## config.mk

```make
export PLATFORM = ihp-sg13g2
export DESIGN_NAME = pipe_ctrl_chain
export DESIGN_NICKNAME = d
export VERILOG_FILES = /design/src/rtl/pipe_ctrl_chain.sv
export SDC_FILE = /design/constraint.sdc
export NUM_CORES = 1
export LEC_CHECK = 0
export BUFFER_PORTS_ARGS = -buffer_cell sg13g2_buf_1
export CORE_MARGIN = 20
export CORE_UTILIZATION = 52
export DETAILED_ROUTE_END_ITERATION = 16
export MAX_ROUTING_LAYER = Metal4
export PLACE_DENSITY = 0.81
export SYNTH_ARGS = -nofsm -noshare
export SYNTH_HDL_FRONTEND = slang
export SYNTH_SLANG_ARGS = --single-unit
```

## constraint.sdc

```tcl
create_clock -name clk -period 1.3 [get_ports clk]
set_input_delay 0.065 -clock clk [delete_from_list [all_inputs] [get_ports clk]]
set_output_delay 0.065 -clock clk [all_outputs]
set_load 0.02 [all_outputs]
```

## src/rtl/pipe_ctrl_chain.sv

```systemverilog
// Chain of pipeline control registers (ID..WB) carrying valid, control word and PC tag,
// with decode-stage stall/bubble insertion, flush, and saturating bubble/retire counters.
module pipe_ctrl_chain #(
  parameter int CW     = 16,
  parameter int PCW    = 8,
  parameter int STAGES = 4,
  parameter int CNTW   = 16
) (
  input  logic                  clk,
  input  logic                  reset,
  input  logic                  in_valid,
  input  logic [CW-1:0]         in_ctrl,
  input  logic [PCW-1:0]        in_pc,
  input  logic                  stall,
  input  logic                  flush,
  output logic                  in_ready,
  output logic [STAGES-1:0]     stage_valid,
  output logic [STAGES*CW-1:0]  stage_ctrl,
  output logic [STAGES*PCW-1:0] stage_pc,
  output logic [CNTW-1:0]       bubble_cnt,
  output logic [CNTW-1:0]       retire_cnt
);

  localparam logic [CNTW-1:0] CNT_ONE = CNTW'(1);
  localparam logic [CNTW-1:0] CNT_MAX = '1;

  assign in_ready = ~stall;

  // Invalid slots always carry a zero control word and PC, so consumers never need to gate.
  always_ff @(posedge clk) begin
    if (reset) begin
      stage_valid <= '0;
      stage_ctrl  <= '0;
      stage_pc    <= '0;
      bubble_cnt  <= '0;
      retire_cnt  <= '0;
    end else begin
      if (flush) begin
        stage_valid[0]      <= 1'b0;
        stage_ctrl[0 +: CW] <= '0;
        stage_pc[0 +: PCW]  <= '0;
      end else if (!stall) begin
        stage_valid[0]      <= in_valid;
        stage_ctrl[0 +: CW] <= in_valid ? in_ctrl : '0;
        stage_pc[0 +: PCW]  <= in_valid ? in_pc : '0;
      end

      if (stall) begin
        stage_valid[1]       <= 1'b0;
        stage_ctrl[CW +: CW] <= '0;
        stage_pc[PCW +: PCW] <= '0;
      end else begin
        stage_valid[1]       <= stage_valid[0];
        stage_ctrl[CW +: CW] <= stage_ctrl[0 +: CW];
        stage_pc[PCW +: PCW] <= stage_pc[0 +: PCW];
      end

      for (int k = 2; k < STAGES; k++) begin
        stage_valid[k]         <= stage_valid[k-1];
        stage_ctrl[k*CW +: CW] <= stage_ctrl[(k-1)*CW +: CW];
        stage_pc[k*PCW +: PCW] <= stage_pc[(k-1)*PCW +: PCW];
      end

      if (stall && (bubble_cnt != CNT_MAX))
        bubble_cnt <= bubble_cnt + CNT_ONE;
      if (stage_valid[STAGES-1] && (retire_cnt != CNT_MAX))
        retire_cnt <= retire_cnt + CNT_ONE;
    end
  end

endmodule

```

After elaboration in Yosys (flattened, before gate mapping)
Index checks and enable logic that the tools add are counted.
Word-level totals
  register bits: 132
  output and inout port bits: 133
Cells by class
  bitwise operators: 1
  equal/unequal tests: 2
  add/sub/neg operators: 2
  muxes and demuxes: 2
  reduce and logical (&&, ||, !) cells: 4
Operator list (count)
  $add 16x1->16 const B: 2
  $ne 16x16->1 const B: 2
  $mux 16: 1
  $mux 8: 1
  $reduce_or 2->1: 2
  $logic_and 1x1->1: 2
  $not 1->1: 1

Logic depth before layout (Yosys ltp)
  depth in word-level cells: 2
  depth in mapped cells: 5
  depth with buffers taken out: 4

Least setup slack after synthesis
Ideal clock, no wire load.
  path type: register to register
  start: reg stage_valid[3]
  end: reg retire_cnt[11]
  slack: 108 ps
  setup time: 122 ps
  clock period less this slack: 1192 ps
  stages on the path, launching flop included: 6
  arrival time: 1071 ps
  path buffers: 1
  path through: dfrbpq_1 > nand4_1 > or2_1 > buf_1 > nor4_1 > mux2_1
Between the ends
  cells in the longest elaborated chain, start to end: 1
RTL lines
  start, declared: line 17  | output logic [STAGES-1:0] stage_valid,
  start signal, assigned by index: line 59  | stage_valid[k] <= stage_valid[k-1];
  $logic_and 1x1->1: line 66  | if (stage_valid[STAGES-1] && (retire_cnt != CNT_MAX))
  end signal, assigned: line 67  | retire_cnt <= retire_cnt + CNT_ONE;
  end, declared: line 21  | output logic [CNTW-1:0] retire_cnt
No other way between the ends.
A chain may end at the register's enable or synchronous reset.

Final worst setup path
  start: reg retire_cnt[6]
  end: reg retire_cnt[11]
Between the ends
  cells in the longest elaborated chain, start to end: 2
  elaborated cells on any way between the ends: 3
  those cells by class: 1 x add/sub; 1 x eq/ne; 1 x reduce/logical
RTL lines
  branches (longest 2 deep; another with $add 16x1->16)
Several ways; the timed one is not identified.

==> flow_metrics.tcl <==
set metrics [dict create \
    crit_arrival_ns 1.53 \
    dieArea_sq_um 30300 \
    r2r.worst_path.cells 4 \
    rsz0062_at_grt "no" \
    finalPower_mw 8.77 \
    endpoint "retire_cnt[11]" \
    io_pins 162 \
    num_antenna_cells 0 \
    maxCapViolations 0 \
    grt_pass1_wl_mm 31.0 \
    worstMarginPinSlew_ns 0.258 \
    globalRouteOverflowTotal 0 \
    synth_warnings 1 \
    cts_tree "done" \
    cp.depth 4 \
    cts_htree_levels 5 \
    drt-total-wl_mm 20.5 \
    synth.avg_cell_area_sq_um 21.1 \
    final_cell_mix "buf_1 (201), dfrbpq_1 (132), tiehi (132), nor2b_1 (59), nor2_1 (50)" \
    worstPathCellList "nand4_1, or2_1, nor4_1, mux2_1" \
    max-vdd-ir-drop_mv 8.92 \
    clk_pin_slew_ns 0.04 \
    wl_metal4_um 435 \
    fin_cells 837 \
    synth_ff_type "dfrbpq_1" \
    layout_setup_ws_ns 0.0857 \
    mostFrequentLayoutCell "buf_1" \
    skew_ns 0.0133 \
    grtUsageTotal_pct 12.7 \
    regToRegEndpoint "retire_cnt[11]" \
    dpl.hpwl_mm 15.4 \
    die_w_um 174 \
    crit_type "flip-flop to flip-flop" \
    r2r_setup_slack_ns 0.09 \
    r2r_start "retire_cnt[6]" \
    wl_metal2_mm 11.8 \
    portBuffers 161 \
    grt_pass1_vias 4272 \
    worstHoldPathType "primary input to flip-flop" \
    nFillCells 719 \
    syn_to_final_growth_pct 39.1 \
    cts_buffers 49 \
    firstDrtPassIters 4 \
    violations "fanout limit" \
    hold_viol_final 0 \
    cts_buffer_depth 3 \
    nNetsFinal 864 \
    pre_cts_ws_ns -0.0420 \
    start_util_pct 54.4 \
    cts.sinks 132 \
    cp-end-kind "flip-flop" \
    start_kind "flip-flop" \
    fmax_ghz 0.824 \
    critPathRequiredTime_ns 1.61 \
    dp_cells 748 \
    syn_area_sq_um 9330 \
    period_needed_ns 1.21 \
    cpLargestDelayFamily "simple AND/OR/NAND/NOR gates" \
    cpMaxStageDelayCell "dfrbpq_1" \
    vias_per_cell 5.12 \
    dr_wl_metal3_mm 8.27 \
    die_h_um 174 \
    yosysSeqAreaShare_pct 69.3 \
    cellLeakagePower_nw 338 \
    top_layer_used "Metal4" \
    path_max_fanout 7 \
    outcome "complete, but fails checks" \
    layout-drive-gt1-share_pct 6.45 \
    drt_iter0_drc 262 \
    slew-limit-headroom_pct 89.7 \
    setup_viol 0 \
    slew_violations 0 \
    vias 4283 \
    cts-root-buf "buf_4" \
    max_stage_delay_ns 0.25 \
    routabilityCongestion 0.734 \
    wl_per_cell_um 24.4 \
    synth-seq-cells 132 \
    syn_inst 442 \
    critPathBufInv 0 \
    synth_cell_types 25 \
    coreArea_sq_um 17100 \
    drc_errors 0 \
    drtAntennaViolNets 0 \
    startpoint "retire_cnt[6]" \
    clkLatencyLatePin_ns 0.43 \
    grt_max_degree 17 \
    fin_crit_sh_pct 93.4 \
    power_density_nw_per_um2 676 \
    antenna_found_initial 0 \
    tap-cell-count 0 \
    drv_fanout 1 \
    rows 34 \
]
## timing repair
action / 4_1_cts / 5_1_grt
endpoints found under the hold margin: 26 / 0
pin swaps: 1 / 4
setup endpoints to repair: 3 / 9
hold buffers: 31 / 0
setup buffers: 2 / 3
gates resized for setup: 0 / 0
## routing by layer
metal | track usage [%] | vias to the layer above
Metal5 | - | -
Metal4 | 0.104 | 0
Metal1 | - | 2283
Metal2 | 24.9 | 1897
Metal3 | 13.0 | 103
## worst min path at each step
stage / start / endpoint / slack [ns] / cells past startpoint
finish: in_valid / stage_ctrl[15] / 0.08 / 5
global route: in_valid / stage_ctrl[15] / 0.08 / 5
detailed placement: in_pc[2] / stage_pc[2] / 0.25 / 3
global placement: in_pc[2] / stage_pc[2] / 0.25 / 3
floorplan: in_ctrl[0] / stage_ctrl[0] / 0.19 / 2
CTS: in_valid / stage_ctrl[15] / 0.05 / 5
## through the flow
| step | setup TNS (ns) | utilization, % | instance area (sq um) | hold slack, ns |
|---|---|---|---|---|
| global route | 0 | 75.7 | 13000 | 0.0847 |
| CTS | 0 | 75.5 | 12900 | 0.0530 |
| finish | 0 | 75.7 | 13000 | 0.0822 |
| detailed placement | -0.0632 | 67.3 | 11500 | 0.255 |
| floorplan | 0 | - | 10300 | 0.189 |
| global placement | 0 | 67.3 | 11500 | 0.248 |
## flip-flops by register name (all words and copies together) (netlist names)
name and flops:
stage_ctrl 64, stage_pc 32, bubble_cnt 16, retire_cnt 16, stage_valid 4
## kinds of logic after synthesis
logic type,after synthesis,share of synthesized area (%)
compound gates,58,6.18
mux,7,1.36
other cells,1,0.0778
simple gates,211,20.7
buf+inv,33,2.37
flops,132,69.3
## worst register-to-register path, stage by stage, from the launching register on
cell and delay, ns:
dfrbpq_1 0.25, nand4_1 0.25, or2_1 0.23, nor4_1 0.18, mux2_1 0.20
## cells in the mapped netlist, drive strengths merged (2+ instances only)
| cell type | number | area, sq um |
|---|---|---|
| or2 | 2 | 18.1 |
| nor3 | 14 | 134 |
| and4 | 6 | 87.1 |
| buf | 23 | 167 |
| a22oi | 24 | 260 |
| and3 | 3 | 38.1 |
| nand3 | 14 | 127 |
| nor2b | 59 | 535 |
| o21ai | 10 | 90.7 |
| nor2 | 50 | 363 |
| nor4 | 7 | 98.0 |
| a21o | 2 | 25.4 |
| nand4 | 11 | 120 |
| and2 | 32 | 290 |
| a21oi | 22 | 200 |
| nand2 | 8 | 58.1 |
| inv | 10 | 54.4 |
| or3 | 3 | 38.1 |
| mux2 | 7 | 127 |
| dfrbpq | 132 | 6470 |
## cell type report
cell class | count | area (sq um) | area share (%)
flip-flops and latches | 132 | 6470 | 49.8
inverters | 10 | 54.4 | 0.419
multi-input cells | 276 | 2630 | 20.3
clock inverters | 4 | 21.8 | 0.168
tie cells | 132 | 958 | 7.38
repair buffers | 234 | 1990 | 15.3
clock buffers | 49 | 856 | 6.60
## where the power goes
| group | total (mW) | switching (mW) | internal (mW) |
|---|---|---|---|
| registers | 5.54 | 0.0150 | 5.52 |
| logic | 0.266 | 0.167 | 0.0996 |
| clock network | 2.96 | 1.13 | 1.83 |
| total | 8.77 | 1.31 | 7.46 |
Note: power is estimated with default switching activity, not from simulation.
